This design was run with modified .lib files in place of the original ASAP7 PDK's. Gate delays, capacitances and power were changed (see the excerpt below), so these are not the results of the original ASAP7. The PDK's .lef, .gds and wire RC files are unchanged.

<file path="src/rtl/jts16_pkg.sv">
// Shared definitions for the tile ROM arbiter: address widths and FSM encoding.
package jts16_pkg;

    localparam int MAP_AW = 14;
    localparam int SCR_AW = 17;
    localparam int SDR_AW = 22;

    typedef enum logic [1:0] {
        ST_IDLE,
        ST_REQ,
        ST_WAIT,
        ST_FILL
    } rom_state_e;

    typedef enum logic {
        SLOT_MAP,
        SLOT_SCR
    } rom_slot_e;

endpackage

</file>
<file path="src/rtl/jts16_rom_slot.sv">
// One-entry read cache: holds the last filled address/data and flags a hit
// when the client address matches the stored one.
module jts16_rom_slot #(
    parameter int AW = 14,
    parameter int DW = 16
) (
    input  logic          clk,
    input  logic          rst_n,
    input  logic [AW-1:0] addr_i,
    input  logic          we_i,
    input  logic [AW-1:0] waddr_i,
    input  logic [DW-1:0] wdata_i,
    output logic [DW-1:0] data_o,
    output logic          ok_o
);

    logic          valid_q;
    logic [AW-1:0] addr_q;
    logic [DW-1:0] data_q;

    always_ff @(posedge clk or negedge rst_n) begin
        if (!rst_n) begin
            valid_q <= 1'b0;
            addr_q  <= '0;
            data_q  <= '0;
        end else if (we_i) begin
            valid_q <= 1'b1;
            addr_q  <= waddr_i;
            data_q  <= wdata_i;
        end
    end

    // Compare is against the live client address so a change drops ok at once.
    assign ok_o   = valid_q && (addr_i == addr_q);
    assign data_o = data_q;

endmodule

</file>
<file path="src/rtl/jts16_scr_rom.sv">
// Arbitrates tilemap and tile-pixel reads onto one SDRAM port, fronting each
// client with a one-entry cache. Map requests always win over scroll pixels.
module jts16_scr_rom
    import jts16_pkg::*;
#(
    parameter logic [SDR_AW-1:0] MAP_OFFSET = 22'h00_0000,
    parameter logic [SDR_AW-1:0] SCR_OFFSET = 22'h01_0000
) (
    input  logic              clk,
    input  logic              rst_n,
    input  logic [MAP_AW-1:0] map_addr,
    output logic [15:0]       map_data,
    output logic              map_ok,
    input  logic [SCR_AW-1:0] scr_addr,
    output logic [31:0]       scr_data,
    output logic              scr_ok,
    output logic [SDR_AW-1:0] sdram_addr,
    output logic              sdram_req,
    input  logic              sdram_ack,
    input  logic              sdram_rdy,
    input  logic [31:0]       sdram_din
);

    rom_state_e        state_q;
    rom_slot_e         slot_q;
    logic [SDR_AW-1:0] sdram_addr_q;
    logic              sdram_req_q;
    logic [SCR_AW-1:0] iss_addr_q;
    logic [31:0]       din_q;
    logic              map_we;
    logic              scr_we;

    always_ff @(posedge clk or negedge rst_n) begin
        if (!rst_n) begin
            state_q      <= ST_IDLE;
            slot_q       <= SLOT_MAP;
            sdram_addr_q <= '0;
            sdram_req_q  <= 1'b0;
        end else begin
            case (state_q)
                ST_IDLE: begin
                    if (!map_ok) begin
                        slot_q       <= SLOT_MAP;
                        sdram_addr_q <= MAP_OFFSET + SDR_AW'(map_addr);
                        sdram_req_q  <= 1'b1;
                        state_q      <= ST_REQ;
                    end else if (!scr_ok) begin
                        slot_q       <= SLOT_SCR;
                        sdram_addr_q <= SCR_OFFSET + SDR_AW'(scr_addr);
                        sdram_req_q  <= 1'b1;
                        state_q      <= ST_REQ;
                    end
                end
                ST_REQ: begin
                    // A coincident rdy belongs to nothing yet and is dropped.
                    if (sdram_ack) begin
                        sdram_req_q <= 1'b0;
                        state_q     <= ST_WAIT;
                    end
                end
                ST_WAIT: begin
                    if (sdram_rdy) state_q <= ST_FILL;
                end
                ST_FILL: state_q <= ST_IDLE;
                default: state_q <= ST_IDLE;
            endcase
        end
    end

    // Issued address and returned data only matter once the FSM says so.
    always_ff @(posedge clk) begin
        if (state_q == ST_IDLE) begin
            iss_addr_q <= !map_ok ? SCR_AW'(map_addr) : scr_addr;
        end
        if (state_q == ST_WAIT && sdram_rdy) begin
            din_q <= sdram_din;
        end
    end

    assign map_we     = (state_q == ST_FILL) && (slot_q == SLOT_MAP);
    assign scr_we     = (state_q == ST_FILL) && (slot_q == SLOT_SCR);
    assign sdram_addr = sdram_addr_q;
    assign sdram_req  = sdram_req_q;

    jts16_rom_slot #(.AW(MAP_AW), .DW(16)) u_map_slot (
        .clk     (clk),
        .rst_n   (rst_n),
        .addr_i  (map_addr),
        .we_i    (map_we),
        .waddr_i (iss_addr_q[MAP_AW-1:0]),
        .wdata_i (din_q[15:0]),
        .data_o  (map_data),
        .ok_o    (map_ok)
    );

    jts16_rom_slot #(.AW(SCR_AW), .DW(32)) u_scr_slot (
        .clk     (clk),
        .rst_n   (rst_n),
        .addr_i  (scr_addr),
        .we_i    (scr_we),
        .waddr_i (iss_addr_q),
        .wdata_i (din_q),
        .data_o  (scr_data),
        .ok_o    (scr_ok)
    );

endmodule
</file>
<file path="config.mk">
export PLATFORM = asap7
export DESIGN_NAME = jts16_scr_rom
export DESIGN_NICKNAME = d
export VERILOG_FILES = /design/src/rtl/jts16_pkg.sv /design/src/rtl/jts16_rom_slot.sv /design/src/rtl/jts16_scr_rom.sv
export SDC_FILE = /design/constraint.sdc
export NUM_CORES = 1
export LEC_CHECK = 0
export BC_NLDM_LIB_FILES = /design/modified/asap7sc7p5t_AO_RVT_FF_nldm_211120.lib /design/modified/asap7sc7p5t_INVBUF_RVT_FF_nldm_220122.lib /design/modified/asap7sc7p5t_OA_RVT_FF_nldm_211120.lib /design/modified/asap7sc7p5t_SIMPLE_RVT_FF_nldm_211120.lib /design/modified/asap7sc7p5t_SEQ_RVT_FF_nldm_220123.lib
export BUFFER_PORTS_ARGS = -buffer_cell BUFx4_ASAP7_75t_R
export CORE_UTILIZATION = 40
export CORNER = BC
export DETAILED_ROUTE_END_ITERATION = 10
export SYNTH_ARGS = -nofsm -noshare
export SYNTH_HDL_FRONTEND = slang
export SYNTH_SLANG_ARGS = --single-unit
</file>
<file path="constraint.sdc">
# times in ps, capacitances in fF
create_clock -name clk -period 686 [get_ports clk]
set_clock_uncertainty 5 [all_clocks]
set_input_delay 137.2 -clock clk [delete_from_list [all_inputs] [get_ports clk]]
set_output_delay 137.2 -clock clk [all_outputs]
set_load 1 [all_outputs]
</file>
<file path="asap7_excerpts/config.mk">
# Some lines of asap7/config.mk
# A value set with ?= is a default, which the design's own settings replace.
export DONT_USE_CELLS          = *x1p*_ASAP7* *xp*_ASAP7*
export DONT_USE_CELLS          += SDF* ICG*
export IO_PLACER_H             ?= M4
export IO_PLACER_V             ?= M5
export PLACE_DENSITY ?= 0.60
export MIN_ROUTING_LAYER       ?= M2
export MIN_CLK_ROUTING_LAYER   ?= M4
export MAX_ROUTING_LAYER       ?= M7
</file>
<file path="asap7_excerpts/tech.lef">
# Some lines of asap7/lef/asap7_tech_1x_201209.lef
LAYER M1
  TYPE ROUTING ;
  DIRECTION VERTICAL ;
  PITCH 0.036 ;
  WIDTH 0.018 ;
END M1
LAYER M2
  TYPE ROUTING ;
  DIRECTION HORIZONTAL ;
  WIDTH 0.018 ;
  PITCH 0.045 0.036 ;
END M2
LAYER M3
  TYPE ROUTING ;
  DIRECTION VERTICAL ;
  PITCH 0.036 ;
  WIDTH 0.018 ;
END M3
LAYER M4
  TYPE ROUTING ;
  DIRECTION HORIZONTAL ;
  PITCH 0.048 ;
  WIDTH 0.024 ;
END M4
LAYER M5
  TYPE ROUTING ;
  DIRECTION VERTICAL ;
  PITCH 0.048 ;
  WIDTH 0.024 ;
END M5
LAYER M6
  TYPE ROUTING ;
  DIRECTION HORIZONTAL ;
  PITCH 0.064 ;
  WIDTH 0.032 ;
END M6
LAYER M7
  TYPE ROUTING ;
  DIRECTION VERTICAL ;
  PITCH 0.064 ;
  WIDTH 0.032 ;
  TYPE ROUTING ;
  DIRECTION VERTICAL ;
END M7
# Some lines of asap7/lef/asap7sc7p5t_28_R_1x_220121a.lef
SITE asap7sc7p5t
  CLASS CORE ;
  SIZE 0.054 BY 0.270 ;
END asap7sc7p5t
</file>
<file path="asap7_excerpts/setRC.tcl">
# Some lines of asap7/setRC.tcl
# Resistance in kohm and capacitance in fF, per um of wire. Final timing uses extracted values instead.
set_layer_rc -layer M2 -resistance 4.62311E-02 -capacitance 1.84542E-01
set_layer_rc -layer M3 -resistance 3.63251E-02 -capacitance 1.53955E-01
set_layer_rc -layer M4 -resistance 2.03083E-02 -capacitance 1.89434E-01
set_layer_rc -layer M5 -resistance 1.93005E-02 -capacitance 1.71593E-01
set_layer_rc -layer M6 -resistance 1.18619E-02 -capacitance 1.76146E-01
set_layer_rc -layer M7 -resistance 1.25311E-02 -capacitance 1.47030E-01
set_wire_rc -signal -resistance 3.23151E-02 -capacitance 1.73323E-01
set_wire_rc -clock -resistance 5.13971E-02 -capacitance 1.44549E-01
</file>
<file path="asap7_excerpts/modified/cells.lib">
/* modified .lib (not the original values) */
/* Excerpt of the modified library that the flow read. Cells: for some kinds of gate, the type with
   the most total area after synthesis of run 1. It also covers part of the worst setup path after
   synthesis of run 1. Some of that path's arcs have their delay table, with only the index points
   near the path's slews and loads. Where several tables fit an arc's edges, the slowest sets its
   delay; tables that set no delay on this path are left out. The other tables are samples, cut to
   their first index points. Units and nominal conditions, the same in each file, are given once.
   Everything else is left out. */
/* /design/modified/asap7sc7p5t_AO_RVT_FF_nldm_211120.lib (modified) */
library (asap7sc7p5t_AO_RVT_FF_nldm_211120) {
  delay_model : table_lookup;
  capacitive_load_unit (1,ff);
  leakage_power_unit : "1pW";
  time_unit : "1ps";
  voltage_unit : "1V";
  nom_voltage : 0.77;
  lu_table_template (delay_template_7x7_x1) {
    variable_1 : input_net_transition;
    variable_2 : total_output_net_capacitance;
  }
  cell (AO21x1_ASAP7_75t_R) {
    area : 0.08748;
    leakage_power () {
      value : 103.339;
    }
    pin (Y) {
      direction : output;
      function : "(A1 * A2) + (B)";
      timing () {
        related_pin : "A1";
        timing_sense : positive_unate;
        timing_type : combinational;
        cell_rise (delay_template_7x7_x1) {
          index_1 ("5, 10, 20");
          index_2 ("0.72, 1.44");
          values ( \
            "18.7044, 22.1549", \
            "20.0362, 23.4924", \
            "22.2412, 25.7607" \
          );
        }
      }
    }
    pin (A1) {
      direction : input;
      capacitance : 0.849411;
    }
    pin (A2) {
      direction : input;
      capacitance : 0.868817;
    }
    pin (B) {
      direction : input;
      capacitance : 0.869214;
    }
  }
}
/* /design/modified/asap7sc7p5t_INVBUF_RVT_FF_nldm_220122.lib (modified) */
library (asap7sc7p5t_INVBUF_RVT_FF_nldm_211120) {
  lu_table_template (delay_template_7x7_x1) {
    variable_1 : input_net_transition;
    variable_2 : total_output_net_capacitance;
  }
  cell (BUFx2_ASAP7_75t_R) {
    area : 0.0729;
    leakage_power () {
      value : 114.812;
    }
    pin (Y) {
      direction : output;
      function : "A";
      timing () {
        related_pin : "A";
        timing_sense : positive_unate;
        timing_type : combinational;
        cell_rise (delay_template_7x7_x1) {
          index_1 ("20, 40");
          index_2 ("2.88, 5.76, 11.52, 23.04");
          values ( \
            "39.1884, 47.4567, 63.1268, 93.955", \
            "46.8317, 55.1272, 70.9468, 101.789" \
          );
        }
      }
    }
    pin (A) {
      direction : input;
      capacitance : 0.807859;
    }
  }
  cell (INVx1_ASAP7_75t_R) {
    area : 0.04374;
    leakage_power () {
      value : 45.3365;
    }
    pin (Y) {
      direction : output;
      function : "!A";
    }
    pin (A) {
      direction : input;
      capacitance : 0.916179;
    }
  }
  cell (INVx2_ASAP7_75t_R) {
    area : 0.05832;
    pin (Y) {
      direction : output;
      function : "!A";
      timing () {
        related_pin : "A";
        timing_sense : negative_unate;
        timing_type : combinational;
        cell_rise (delay_template_7x7_x1) {
          index_1 ("10, 20, 40, 80");
          index_2 ("2.88, 5.76, 11.52");
          values ( \
            "13.8174, 19.9752, 32.3415", \
            "18.2459, 25.659, 38.0196", \
            "24.2208, 34.2794, 49.1563", \
            "32.666, 46.0616, 66.1892" \
          );
        }
      }
    }
    pin (A) {
      direction : input;
      capacitance : 1.7694;
    }
  }
}
/* /design/modified/asap7sc7p5t_OA_RVT_FF_nldm_211120.lib (modified) */
library (asap7sc7p5t_OA_RVT_FF_nldm_211120) {
  lu_table_template (delay_template_7x7_x1) {
    variable_1 : input_net_transition;
    variable_2 : total_output_net_capacitance;
  }
  power_lut_template (power_template_7x7_x1) {
    variable_1 : input_transition_time;
    variable_2 : total_output_net_capacitance;
  }
  cell (OA21x2_ASAP7_75t_R) {
    area : 0.10206;
    leakage_power () {
      value : 117.209;
    }
    pin (Y) {
      direction : output;
      function : "(A1 * B) + (A2 * B)";
      timing () {
        related_pin : "A1";
        timing_sense : positive_unate;
        timing_type : combinational;
        cell_rise (delay_template_7x7_x1) {
          index_1 ("5, 10, 20");
          index_2 ("1.44, 2.88");
          values ( \
            "17.5159, 20.35", \
            "19.1526, 21.9873", \
            "22.2906, 25.0961" \
          );
        }
      }
      internal_power () {
        related_pin : "B";
        when : "(!A1 * A2)";
        rise_power (power_template_7x7_x1) {
          index_1 ("5, 10, 20");
          index_2 ("1.44, 2.88");
          values ( \
            "0.249843, 0.261405", \
            "0.243054, 0.253849", \
            "0.237581, 0.245306" \
          );
        }
      }
    }
    pin (A1) {
      direction : input;
      capacitance : 0.810048;
    }
    pin (A2) {
      direction : input;
      capacitance : 0.849522;
    }
    pin (B) {
      direction : input;
      capacitance : 0.833581;
    }
  }
}
/* /design/modified/asap7sc7p5t_SIMPLE_RVT_FF_nldm_211120.lib (modified) */
library (asap7sc7p5t_SIMPLE_RVT_FF_nldm_250407) {
  lu_table_template (delay_template_7x7) {
    variable_1 : input_net_transition;
    variable_2 : total_output_net_capacitance;
  }
  power_lut_template (power_template_7x7) {
    variable_1 : input_transition_time;
    variable_2 : total_output_net_capacitance;
  }
  cell (AND2x2_ASAP7_75t_R) {
    area : 0.08748;
    cell_leakage_power : 81.3367;
    leakage_power () {
      value : 81.3367;
    }
    pin (Y) {
      direction : output;
      function : "(A * B)";
      timing () {
        related_pin : "A";
        timing_sense : positive_unate;
        timing_type : combinational;
        cell_rise (delay_template_7x7) {
          index_1 ("5, 10");
          index_2 ("1.44, 2.88");
          values ( \
            "27.4138, 32.1079", \
            "29.2436, 33.9332" \
          );
        }
      }
    }
    pin (A) {
      direction : input;
      capacitance : 0.639046;
    }
    pin (B) {
      direction : input;
      capacitance : 0.652022;
    }
  }
  cell (NAND2x1_ASAP7_75t_R) {
    area : 0.08748;
    cell_leakage_power : 56.9578;
    leakage_power () {
      value : 56.9578;
    }
    pin (Y) {
      direction : output;
      function : "(!A) + (!B)";
      internal_power () {
        related_pin : "B";
        rise_power (power_template_7x7) {
          index_1 ("5, 10, 20");
          index_2 ("0.72, 1.44");
          values ( \
            "0.284891, 0.311478", \
            "0.259838, 0.282905", \
            "0.25098, 0.26478" \
          );
        }
      }
    }
    pin (A) {
      direction : input;
      capacitance : 1.33794;
    }
    pin (B) {
      direction : input;
      capacitance : 1.33988;
    }
  }
  cell (NAND3x1_ASAP7_75t_R) {
    area : 0.16038;
    pin (Y) {
      direction : output;
      function : "(!A) + (!B) + (!C)";
      timing () {
        related_pin : "C";
        timing_sense : negative_unate;
        timing_type : combinational;
        cell_fall (delay_template_7x7) {
          index_1 ("10, 20, 40");
          index_2 ("2.88, 5.76");
          values ( \
            "14.1924, 20.9108", \
            "15.7575, 22.6431", \
            "17.7991, 25.2352" \
          );
        }
      }
    }
    pin (A) {
      direction : input;
      capacitance : 1.76164;
    }
    pin (B) {
      direction : input;
      capacitance : 1.71363;
    }
    pin (C) {
      direction : input;
      capacitance : 1.65343;
    }
  }
  cell (NOR2x1_ASAP7_75t_R) {
    area : 0.08748;
    cell_leakage_power : 63.3046;
    leakage_power () {
      value : 63.3046;
    }
    pin (Y) {
      direction : output;
      function : "(!A * !B)";
      timing () {
        related_pin : "B";
        timing_sense : negative_unate;
        timing_type : combinational;
        cell_rise (delay_template_7x7) {
          index_1 ("10, 20");
          index_2 ("0.72, 1.44, 2.88");
          values ( \
            "9.62948, 12.3534, 17.3519", \
            "11.9456, 15.5923, 21.4426" \
          );
        }
      }
    }
    pin (A) {
      direction : input;
      capacitance : 1.18749;
    }
    pin (B) {
      direction : input;
      capacitance : 1.20357;
    }
  }
  cell (OR4x1_ASAP7_75t_R) {
    area : 0.10206;
    cell_leakage_power : 66.2414;
    leakage_power () {
      value : 66.2414;
    }
    pin (Y) {
      direction : output;
      function : "(A) + (B) + (C) + (D)";
    }
    pin (A) {
      direction : input;
      capacitance : 0.716054;
    }
    pin (B) {
      direction : input;
      capacitance : 0.668873;
    }
    pin (C) {
      direction : input;
      capacitance : 0.667444;
    }
    pin (D) {
      direction : input;
      capacitance : 0.687183;
    }
  }
  cell (OR5x1_ASAP7_75t_R) {
    area : 0.11664;
    pin (Y) {
      direction : output;
      function : "(A) + (B) + (C) + (D) + (E)";
      timing () {
        related_pin : "E";
        timing_sense : positive_unate;
        timing_type : combinational;
        cell_fall (delay_template_7x7) {
          index_1 ("5, 10, 20, 40");
          index_2 ("0.72, 1.44");
          values ( \
            "35.2893, 38.8454", \
            "36.2252, 39.7724", \
            "37.8541, 41.4042", \
            "40.5171, 44.0838" \
          );
        }
      }
    }
    pin (A) {
      direction : input;
      capacitance : 0.618401;
    }
    pin (B) {
      direction : input;
      capacitance : 0.569501;
    }
    pin (C) {
      direction : input;
      capacitance : 0.567317;
    }
    pin (D) {
      direction : input;
      capacitance : 0.567759;
    }
    pin (E) {
      direction : input;
      capacitance : 0.612197;
    }
  }
  cell (TIEHIx1_ASAP7_75t_R) {
    area : 0.04374;
    cell_leakage_power : 1.21943;
    leakage_power () {
      value : 1.21943;
    }
    pin (H) {
      direction : output;
      function : "1";
    }
  }
  cell (XNOR2x2_ASAP7_75t_R) {
    area : 0.16038;
    cell_leakage_power : 200.675;
    leakage_power () {
      value : 200.675;
    }
    pin (Y) {
      direction : output;
      function : "(A * B) + (!A * !B)";
      timing () {
        related_pin : "B";
        timing_sense : negative_unate;
        timing_type : combinational;
        when : "!A";
        cell_fall (delay_template_7x7) {
          index_1 ("5, 10, 20");
          index_2 ("1.44, 2.88");
          values ( \
            "49.6112, 54.8525", \
            "52.0354, 57.2664", \
            "55.8942, 61.1278" \
          );
        }
      }
    }
    pin (A) {
      direction : input;
      capacitance : 1.43938;
    }
    pin (B) {
      direction : input;
      capacitance : 1.34907;
    }
  }
}
/* /design/modified/asap7sc7p5t_SEQ_RVT_FF_nldm_220123.lib (modified) */
library (asap7sc7p5t_SEQ_RVT_FF_nldm_220123) {
  lu_table_template (delay_template_7x7) {
    variable_1 : input_net_transition;
    variable_2 : total_output_net_capacitance;
  }
  power_lut_template (passive_power_template_7x1) {
    variable_1 : input_transition_time;
  }
  cell (DFFASRHQNx1_ASAP7_75t_R) {
    area : 0.37908;
    leakage_power () {
      value : 158.257;
    }
    pin (QN) {
      direction : output;
      function : "IQN";
      timing () {
        related_pin : "CLK";
        timing_sense : non_unate;
        timing_type : rising_edge;
        cell_rise (delay_template_7x7) {
          index_1 ("5, 10, 20");
          index_2 ("0.72, 1.44");
          values ( \
            "48.0271, 52.6185", \
            "49.9967, 54.6013", \
            "53.5168, 58.122" \
          );
        }
      }
    }
    pin (CLK) {
      direction : input;
      capacitance : 0.613845;
      internal_power () {
        when : "(!D * !RESETN * !SETN * !QN)";
        rise_power (passive_power_template_7x1) {
          index_1 ("5, 10, 20");
          values ( \
            "0.38133, 0.375812, 0.370468" \
          );
        }
      }
    }
    pin (D) {
      direction : input;
      capacitance : 0.760583;
    }
    pin (RESETN) {
      direction : input;
      capacitance : 0.979549;
    }
    pin (SETN) {
      direction : input;
      capacitance : 1.42064;
    }
    ff (IQN,IQNN) {
      clear : "!SETN";
      clocked_on : "CLK";
      next_state : "!D";
      preset : "!RESETN";
    }
  }
}
</file>
The following results are with the modified .lib, not the original.
* Word level (Yosys, flattened, before mapping)
Index checks and enable logic that the tools add are counted.
Storage, ports and cells: flip-flop bits (word level) 156
Operators by class: add/sub/neg operators 1, equality and inequality tests 9, mux-type cells 13, bitwise operators 1, reductions and logical operators 10
Operator list (count):
- 22-bit two-way mux | 2
- 17-bit by 17-bit adder with 18-bit output, first input constant | 1
- 17-bit equality test | 1
- 14-bit equality test | 1
- 14-bit two-way mux | 1
- 2-bit two-way mux | 4
- 2-bit case mux with 4 select lines | 1
- 2-bit inequality test, second input constant | 3
- 3-bit AND reduction | 2
- 1-bit logical AND | 5
- 2-bit equality test, second input constant | 2
- 1-bit two-way mux | 4
- 3-bit inequality test, second input constant | 1
- 2-bit by 1-bit equality test with 1-bit output, second input constant | 1
- 2-bit logical NOT | 1
- 1-bit case mux with 2 select lines | 1
- 2-bit AND reduction | 1
- 2-bit nonzero test | 1
- 1-bit inverter | 1

* Depth between registers and ports, before layout
Gate-level depths: netlist of run 1.
word-level depth 5, gate-level depth with buffers 8, depth with buffers taken out 7

* Modules after synthesis
A second synthesis of run 1 with hierarchy kept.
Second synthesis, totals: cells, all modules 706, area, all modules 100.996 um2
By module, submodules not included:
- jts16_scr_rom | instances 1, cells an instance 351, area each 45.431 um2, seq. area each 22.628 um2
- jts16_rom_slot at u_scr_slot | instances 1, cells an instance 219, area each 34.001 um2, seq. area each 18.954 um2
- jts16_rom_slot at u_map_slot | instances 1, cells an instance 136, area each 21.564 um2, seq. area each 11.751 um2

* Worst setup path after synthesis of run 1
No wires, ideal clock.
path type in2out, start input port map_addr[0], end output port map_ok, arrival time 350.7 ps, slack 193.1 ps, cell stages on the path 6, buffers on the path 1, path through XNOR2x2 -> OR5x1 -> NOR2x1 -> NAND3x1 -> INVx2 -> BUFx2
Between the ends: word-level cells in the longest chain between the ends 2
Ends and longest elaborated chain:
- start, declared | line jts16_scr_rom.sv:11 | input logic [MAP_AW-1:0] map_addr,
- 14-bit equality test | line jts16_rom_slot.sv:34 | assign ok_o = valid_q && (addr_i == addr_q);
- 1-bit logical AND | line jts16_rom_slot.sv:34
- end, declared | line jts16_scr_rom.sv:13 | output logic map_ok,
Every way passes these cells.

* Worst setup path in the final report of run 1
start register u_map_slot.addr_q[10], end output port map_ok
Between the ends: word-level cells in the longest chain between the ends 2
Ends and longest elaborated chain:
- start, declared | line jts16_rom_slot.sv:18 | logic [AW-1:0] addr_q;
- start signal, assigned | line jts16_rom_slot.sv:28 | addr_q <= waddr_i;
- 14-bit equality test | line jts16_rom_slot.sv:34
- 1-bit logical AND | line jts16_rom_slot.sv:34
Every way passes these cells.

* Cells and area after synthesis of run 1, for the excerpt's cell types
Cells by type:
- DFFASRHQNx1 | count 103, area 39.045 um2
- OA21x2 | count 68, area 6.940 um2
- NAND2x1 | count 71, area 6.211 um2
- AO21x1 | count 55, area 4.811 um2
- AND2x2 | count 48, area 4.199 um2
- NOR2x1 | count 40, area 3.499 um2
- INVx1 | count 78, area 3.412 um2
- BUFx2 | count 36, area 2.624 um2
- XNOR2x2 | count 14, area 2.245 um2
- OR4x1 | count 6, area 0.612 um2
- OR5x1 | count 4, area 0.467 um2
- NAND3x1 | count 1, area 0.160 um2
- INVx2 | count 1, area 0.058 um2
- TIEHIx1 | count 1, area 0.044 um2
- types not in the excerpt (24) | count 152, area 28.125 um2
- all cells | count 678, area 102.454 um2

* Worst setup path after synthesis of run 1, arc by arc
No wires, ideal clock.
Start of the path: path type in2out, input arrival 137.2 ps
Arcs:
- XNOR2x2 | pins B->Y, edges rise->fall, input slew 0.0 ps, load 1.32 fF, arc delay 46.7 ps, arrival at the output 183.9 ps
- OR5x1 | pins E->Y, edges fall->fall, input slew 17.8 ps, load 1.20 fF, arc delay 39.9 ps, arrival at the output 223.8 ps
- NOR2x1 | pins B->Y, edges fall->rise, input slew 15.9 ps, load 1.65 fF, arc delay 15.1 ps, arrival at the output 238.9 ps
- NAND3x1 | pins C->Y, edges rise->fall, input slew 19.9 ps, load 4.04 fF, arc delay 18.5 ps, arrival at the output 257.4 ps
- INVx2 | pins A->Y, edges fall->rise, input slew 32.2 ps, load 5.63 fF, arc delay 30.5 ps, arrival at the output 287.9 ps
- BUFx2 | pins A->Y, edges rise->rise, input slew 38.5 ps, load 8.75 fF, arc delay 62.8 ps, arrival at the output 350.7 ps
At the end point: arrival time 350.7 ps, data required time 543.8 ps, slack 193.1 ps

The following results are with the modified .lib, not the original.
==> metrics.csv, run 1 <==
metric,value,unit
cts_sinks,152,
worst_ep_arrival_time,505,ps
reg2reg_slack,193,ps
m4_usage,0.03432,
grtUsagem2,0.1813,
ys.flop_type,DFFASRHQNx1,
critPathMaxFanout,12,
cts_tree,done,
yosys-top-cells-count,"103 x DFFASRHQNx1, 78 x INVx1, 71 x NAND2x1",
cts_hold_buf,0,
synth_area_per_cell,0.1511,um^2
period_needed,646.9,ps
worstSetupEndpointType,output pin,
grt_pass1_wl,3360,um
cp-start-kind,register,
syn_to_final_growth,25.09,%
firstDrtPassIters,4,
clockBufferDepth,2,
r2r-start,u_map_slot.addr_q[10],
path_clk_slew,33,ps
ys_warn_count,1,
drtIter0Drc,80,
cts_resized,0,
hold_viol_final,0,
rows,58,
fin_total_pwr,1.885,mW
synthCells,678,
worst-path-buf-inv,2,
grt_pass1_vias,6236,
antennaDiodeCount,0,
drcViolationCount,0,
num-fill-cells,1331,
rsz0062_at_grt,no,
critPathRequiredTime,544,ps
dieArea,324.1,um^2
status,"finished, final reports clean",
path_cells,XNOR2x2 > OR5x1 > NOR2x1 > NAND3x1 > INVx2 > BUFx4,
port_buffers,135,
drive_above_1_share,0.3638,
vias_per_cell,6.483,
finalSetupTns,0,ps
detailedPlace.worstSlack,109.0,ps
dp.cells,1002,
ios,140,
wl_per_cell,2.100,um
worst_pin_slew,239.6,ps
layout.nets,972,
routed_wl,2171,um
grt_max_degree,60,
dp_hpwl,1590,um
slowest_stage,DFFASRHQNx1,
syn-cell-area,102.5,um^2
worst_slack,39.14,ps
use_m3,0.1668,
hold_path.class,in -> async,
slew_violations,0,
vias,6703,
yosysSeqAreaShare,0.5206,
slew_headroom,0.2513,
critical_path_class,reg -> out,
cts_setup_buffers,0,
critPathMaxStageDelay,81,ps
maxCapViolCount,0,
reg2regPathDepth,8,
fp.dieW,18.00,um
overflow,0,
clk_latency,159,ps
synth_cell_types,38,
root_buffer,BUFx4,
vdd_ir_drop_max,3742,uV
power.leakage,71.85,nW
hold_slack,10.16,ps
cts_max_level,4,
synth_seq_cells,152,
finalSetupViolCount,0,
synth_area_leaders,"DFFASRHQNx1 38%, DFFHQNx1 14%, OA21x2 6.8%",
netlist.top_cell.by_area,DFFASRHQNx1,
grt_usage,0.08284,
start_util,0.4107,
die_h,18.00,um
place.gp.congestion,0.5632,
crit_family,buffers and inverters,
cts_buffers,17,
drtAntennaViolNets,0,
grt.busiest_layer,M2,
async_reset_ff_frac,0.6776,
r2r_end,sdram_addr[13],
coreArea,249.5,um^2
finalNonFillerCells,1034,
synth.top_cell.area_share,0.3811,
fmax,1.546,GHz
powerDensity,14710,mW/mm^2
synth.most_common_cell,DFFASRHQNx1,
period_share,0.9429,
[how the worst max path moves through the flow]
stage                   to  slack (ps)  cells past startpoint                   from
floorplan           map_ok         193                      6            map_addr[0]
global placement    map_ok         111                      6           map_addr[11]
detailed placement  map_ok         109                      6           map_addr[11]
CTS                 map_ok          34                      6  u_map_slot.addr_q[10]
global route        map_ok          20                      6  u_map_slot.addr_q[10]
finish              map_ok          39                      6  u_map_slot.addr_q[10]
[power by group]
group | leakage (nW) | total, mW | switching [mW] | internal, mW
clock | 6.50 | 0.326 | 0.193 | 0.133
combinational | 48.9 | 0.732 | 0.353 | 0.379
sequential | 16.5 | 0.827 | 0.146 | 0.682
total | 71.9 | 1.88 | 0.691 | 1.19
[registers in the layout, summed over array words and instances, names as in the netlist]
signal / cells
din_q: 32
u_scr_slot.data_o: 32
sdram_addr: 18
iss_addr_q: 17
u_scr_slot.addr_q: 17
u_map_slot.data_o: 16
u_map_slot.addr_q: 14
state_q: 2
sdram_req: 1
slot_q: 1
u_map_slot.valid_q: 1
u_scr_slot.valid_q: 1
[layout make-up]
| class | instances | area [um^2] | share of cell area |
|---|---|---|---|
| clock inverter | 13 | 2.056 | 0.01604 |
| inverter | 79 | 3.470 | 0.02708 |
| tie | 107 | 4.680 | 0.03652 |
| multi-input combinational | 403 | 42.46 | 0.3313 |
| tap | 116 | 3.383 | 0.02639 |
| timing repair buffer | 145 | 14.90 | 0.1163 |
| sequential | 152 | 53.33 | 0.4162 |
| clock buffer | 19 | 3.878 | 0.03026 |
[worst register-to-register path: stages (launching register included)]
cell	delay, ps
DFFASRHQNx1	81
XNOR2x2	68
OR5x1	37
NOR2x1	16
NAND3x1	21
INVx2	56
BUFx3	102
AO31x2	53
AO32x2	32
[stage by stage]
step	utilization	instance area (um^2)
CTS	0.5137	128.2
global route	0.5137	128.2
detailed placement	0.4899	122.2
global placement	0.4899	122.2
finish	0.5137	128.2
floorplan	-	107.0
[cell families after synthesis]
| logic type | Yosys count | share of synthesized area |
|---|---|---|
| AOI/OAI and AO/OA | 200 | 0.2227 |
| and+or+nand+nor | 186 | 0.1624 |
| DFF | 152 | 0.5206 |
| buffers and inverters | 121 | 0.06660 |
| xor gates and xnor gates | 17 | 0.02690 |
| other | 2 | 0.0008538 |
[layout by cell type, fill, tap and decap left out, types with 3 or more instances in the layout]
master	count
INVx1	78
OA21x2	68
XNOR2x2	14
DFFHQNx1	49
OR4x1	6
DFFASRHQNx1	103
BUFx4	135
INVx5	3
AO22x1	8
AO21x1	55
BUFx3	6
BUFx10	16
AND2x2	48
INVx4	3
OR3x1	6
TIEHIx1	103
AND3x1	4
AO32x2	5
AO32x1	9
NAND2x1	71
TIELOx1	4
OR5x1	4
NOR2x1	40
INVx6	4
AOI21x1	30
BUFx6f	4
AO31x2	14
OAI22x1	5
[routing by layer]
| metal | part of all wire | wire length [um] | up-vias |
|---|---|---|---|
| M7 | 0 | 0 | - |
| M6 | 0 | 0 | 0 |
| M5 | 0.031 | 68 | 0 |
| M4 | 0.089 | 193 | 88 |
| M3 | 0.50 | 1076 | 347 |
| M2 | 0.38 | 833 | 3702 |
| M1 | - | - | 2566 |
No activity file was read; power rests on OpenSTA's default activity.
==> inputs of run 2 (changes only) <==
--- a/config.mk
+++ b/config.mk
@@ -9,2 +9,4 @@
 export BUFFER_PORTS_ARGS = -buffer_cell BUFx4_ASAP7_75t_R
+export CELL_PAD_IN_SITES_DETAIL_PLACEMENT = 0
+export CELL_PAD_IN_SITES_GLOBAL_PLACEMENT = 1
 export CORE_UTILIZATION = 40
@@ -12,2 +14,3 @@
 export DETAILED_ROUTE_END_ITERATION = 10
+export PLACE_DENSITY = 0.78
 export SYNTH_ARGS = -nofsm -noshare
==> constraint.sdc (replaced) <==
# times in ps, capacitances in fF
create_clock -name clk -period 686 [get_ports clk]
set_clock_uncertainty 5 [all_clocks]
set_input_delay 0 -clock clk [delete_from_list [all_inputs] [get_ports clk]]
set_output_delay 0 -clock clk [all_outputs]
set_load 1 [all_outputs]
The following results are with the modified .lib, not the original.
==> run 2 against run 1 <==
Net effect:
- critical path depth decreased by 1
- cell count increased by 30%
- non-clock buffer count up 313
- clock power hardly changed
- sequential power about the same
- register-to-register slack lost 41 ps
- global-route usage grew 0.40 points
- utilization rose by 9.3 points
- via count grew 22%
- maximum frequency rose by 7.0%
==> metrics.csv, run 2 (synthesized netlist as in run 1, its figures left out) <==
metric,value,unit
cts_buffers,17,
grt_max_degree,56,
die_h,18.00,um
drtIter0Drc,114,
p_comb_frac,0.419,
p_seq_frac,0.416,
drtAntennaViolNets,0,
powerDensity,13110,mW/mm^2
status,"finished, final reports clean",
worst_pin_slew,229.9,ps
grt_pass1_wl,3593,um
wl_per_cell,1.775,um
slew_headroom,0.2814,
ios,140,
use_m3,0.1686,
drcViolationCount,0,
cts_tree,done,
vias_per_cell,6.068,
start_util,0.4107,
critical_path_class,reg -> out,
worstSetupEndpointType,output pin,
grt_usage,0.08682,
m4_usage,0.02876,
postLayoutCellArea,151.4,um^2
path_clk_slew,33,ps
grtUsagem2,0.2002,
drive_above_1_share,0.5256,
p_switching,737.0,uW
netSwitchingFraction,0.3713,
place.gp.congestion,0.5720,
clkPwrFrac,0.165,
dieArea,324.1,um^2
most-common-layout-cells,"315 x BUFx2, 135 x BUFx4, 103 x DFFASRHQNx1, 103 x TIEHIx1, 78 x INVx1",
vias,8173,
fmax,1.655,GHz
root_buffer,BUFx4,
layout.nets,1285,
hold_viol_final,0,
slew_violations,0,
cp-start-kind,register,
cts_hold_buf,207,
seq_area,53.33,um^2
hold_path.class,in -> reg,
rsz0062_at_grt,no,
grt.busiest_layer,M2,
vdd_ir_drop_max,4941,uV
dp_hpwl,1516,um
fp.dieW,18.00,um
critPathMaxFanout,32,
final_core_util,0.6068,
cts_sinks,152,
firstDrtPassIters,4,
routed_wl,2391,um
syn_to_final_growth,47.74,%
period_share,0.8810,
cts_max_level,4,
finalSetupViolCount,0,
port_buffers,135,
detailedPlace.worstSlack,207.0,ps
rows,58,
coreArea,249.5,um^2
intPower,1.248,mW
placed_area,121.8,um^2
finalSetupTns,0,ps
antennaDiodeCount,0,
cts_setup_buffers,0,
period_needed,604.4,ps
clk_latency,158,ps
final_common_cell,BUFx2,
maxCapViolCount,0,
worst_slack,81.65,ps
worst_ep_arrival_time,599,ps
clockBufferDepth,2,
multi_input_area,42.46,um^2
hold_slack,6.917,ps
critPathRequiredTime,681,ps
num-fill-cells,1294,
grt_pass1_vias,7343,
overflow,0,
power.leakage,89.68,nW
## run 2: changes by cell type in the layout (fill, tap and decap cells not counted), moves of 2 or more
cell,previous run,this run
INVx5,3,5
INVx6,4,1
BUFx2,1,315
BUFx6f,4,2
CKINVDCx5p33,1,3
BUFx8,0,2
INVx4,3,1
## run 2: worst paths after layout
kind                                        from                     to  slack, ps  cells after the start
setup / recovery           u_map_slot.addr_q[11]                 map_ok         82                      5
hold / removal                         sdram_rdy              din_q[14]          7                      4
setup reg to reg           u_map_slot.addr_q[11]         sdram_addr[16]        152                      7
min in group asynchronous                  rst_n  u_map_slot.addr_q[11]         17                      6
hold reg to reg                        din_q[25]  u_scr_slot.data_o[25]         47                      2
max in group asynchronous                  rst_n          sdram_addr[6]        592                      6
## run 2: metrics by stage
stage          instances  power (mW)
6_report            1347       1.985
5_1_grt             1347       2.049
4_1_cts             1238       1.967
3_5_place_dp         999       1.572
3_3_place_gp         999       1.567
2_1_floorplan        783       1.397
## run 2: layer usage
layer	routed length (um)	up-vias
M1	-	3193
M2	920	4467
M3	1172	405
M4	196	108
M5	101	0
M6	0	0
M7	0	-
## run 2: cell type report
cell class	count	area share
Sequential cell	152	0.3523
Multi-Input combinational cell	403	0.2805
Inverter	79	0.02292
Clock buffer	18	0.02341
Tie cell	107	0.03092
Timing Repair Buffer	458	0.2488
Clock inverter	14	0.01878
Tap cell	116	0.02235
## run 2: power groups by stage
stage / Sequential [mW] / Clock (mW) / Combinational (mW)
floorplan: 0.827 / 0 / 0.570
global placement: 0.838 / 0 / 0.729
detailed placement: 0.839 / 0 / 0.732
CTS: 0.826 / 0.330 / 0.811
global route: 0.836 / 0.342 / 0.871
finish: 0.826 / 0.327 / 0.832
## run 2: worst max-delay path, cell delays in order (launching register included)
cell and delay (ps):
DFFASRHQNx1 81, XOR2x2 65, AND4x1 52, NAND3x1 26, INVx2 109, BUFx4 94
==> inputs of run 3 (changes only) <==
CORE_MARGIN = 0.75   (was unset)
The following results are with the modified .lib, not the original.
==> run 3 against run 2 <==
Net effect:
- hold slack got worse by 1.9 ps
- total power grew 0.81%
- critical path depth unchanged
- via count rose by 1.6%
- non-clock buffer count fell by 2
- register-to-register slack gained 10 ps
- cell count did not move
- sequential share of layout area is essentially flat
- largest cell class unchanged
==> metrics.csv, run 3 (synthesized netlist as in run 1, its figures left out) <==
metric,value,unit
slew_headroom,0.2657,
syn_to_final_growth,47.80,%
critical_path_class,reg -> out,
multi_input_area,42.46,um^2
powerDensity,13210,mW/mm^2
postLayoutCellArea,151.4,um^2
cts_buffers,17,
clk_latency,158,ps
r2r_end,sdram_addr[10],
seq_area,53.33,um^2
num-fill-cells,1312,
hold_path.class,in -> reg,
fmax,1.643,GHz
most-common-layout-cells,"312 x BUFx2, 135 x BUFx4, 103 x DFFASRHQNx1, 103 x TIEHIx1, 78 x INVx1",
finalSetupTns,0,ps
worstSetupEndpointType,output pin,
hold_viol_final,0,
reg2reg_slack,162,ps
vias_per_cell,6.165,
root_buffer,BUFx4,
dieArea,306.4,um^2
grt_max_degree,65,
maxCapViolCount,0,
coreArea,254.6,um^2
dp.cells,1002,
final_core_util,0.5947,
grt_pass1_wl,3589,um
reg2regPathDepth,8,
vdd_ir_drop_max,4406,uV
grt_pass1_vias,7347,
start_util,0.4024,
finalNonFillerCells,1347,
cp-start-kind,register,
cts_sinks,152,
wl_m2,912,um
slew_violations,0,
vias,8304,
overflow,0,
path_clk_slew,32,ps
drcViolationCount,0,
antennaDiodeCount,0,
path_cells,XOR2x2 > AND4x1 > NAND3x1 > INVx2 > BUFx4,
rows,59,
critPathMaxFanout,32,
clockBufferDepth,2,
wl_per_cell,1.778,um
worst_ep_arrival_time,604,ps
critPathMaxStageDelay,107,ps
startpoint,u_map_slot.addr_q[11],
cts_hold_buf,208,
status,"finished, final reports clean",
critPathRequiredTime,681,ps
finalSetupViolCount,0,
place.gp.congestion,0.5752,
drtIter0Drc,158,
r2r-start,u_map_slot.addr_q[11],
port_buffers,135,
critPathCapture,map_ok,
die_h,17.50,um
routed_wl,2395,um
dp_hpwl,1484,um
cts_max_level,4,
worst_slack,77.44,ps
period_share,0.8871,
cts_setup_buffers,0,
final_common_cell,BUFx2,
slowest_stage,INVx2,
grt_usage,0.09190,
ios,140,
drive_above_1_share,0.5248,
dr_wl_m3,1180,um
fp.dieW,17.50,um
wl_m4,222,um
placed_area,122.1,um^2
layout.nets,1283,
detailedPlace.worstSlack,205.7,ps
rsz0062_at_grt,no,
period_needed,608.6,ps
power.leakage,90.69,nW
cts_tree,done,
drtAntennaViolNets,0,
worst_pin_slew,235.0,ps
firstDrtPassIters,4,
hold_depth,6,
[run 3: worst max-delay path: cells and delay by family (launching register included)]
family / cells / cell delay (ps)
flops: 1 / 81
buf+inv: 2 / 201
xor+xnor: 1 / 65
simple gates: 2 / 78
[run 3: metal layers]
layer / vias to the layer above / part of all wire / global-route usage
M7: - / 0 / 0
M6: 0 / 0 / 0
M5: 0 / 0.033 / 0.02601
M4: 108 / 0.093 / 0.02858
M3: 497 / 0.49 / 0.1826
M2: 4510 / 0.38 / 0.2149
M1: 3189 / - / -
[run 3: final cells by class]
cell class,count,share of cell area
clock buffer,20,0.02956
clock inverter,12,0.01271
inverter,79,0.02292
multi-input combinational,403,0.2804
sequential,152,0.3522
tap,118,0.02272
tie,107,0.03091
timing repair buffer,456,0.2486
[run 3: metrics by stage]
stage	hold slack [ps]	power [mW]
3_5_place_dp	31.10	1.571
6_report	5.052	2.001
5_1_grt	0.2181	2.063
4_1_cts	-94.12	1.981
2_1_floorplan	-26.97	1.397
3_3_place_gp	33.96	1.568
[run 3: worst min-delay path by stage]
stage	startpoint	to	slack, ps
final	scr_addr[11]	sdram_addr[11]	5
after CTS	scr_addr[1]	iss_addr_q[1]	-94
after detailed placement	rst_n	u_map_slot.addr_q[10]	31
after floorplan	rst_n	sdram_addr[0]	-27
after global placement	rst_n	u_map_slot.addr_q[12]	34
after global routing	scr_addr[11]	sdram_addr[11]	0.2
[run 3: where the power goes]
| part | internal (mW) | total (mW) | leakage [nW] | switching, mW |
|---|---|---|---|---|
| Clock | 0.150 | 0.342 | 7.19 | 0.192 |
| Combinational | 0.437 | 0.833 | 67.0 | 0.395 |
| Sequential | 0.682 | 0.826 | 16.5 | 0.145 |
| Total | 1.27 | 2.00 | 90.7 | 0.732 |
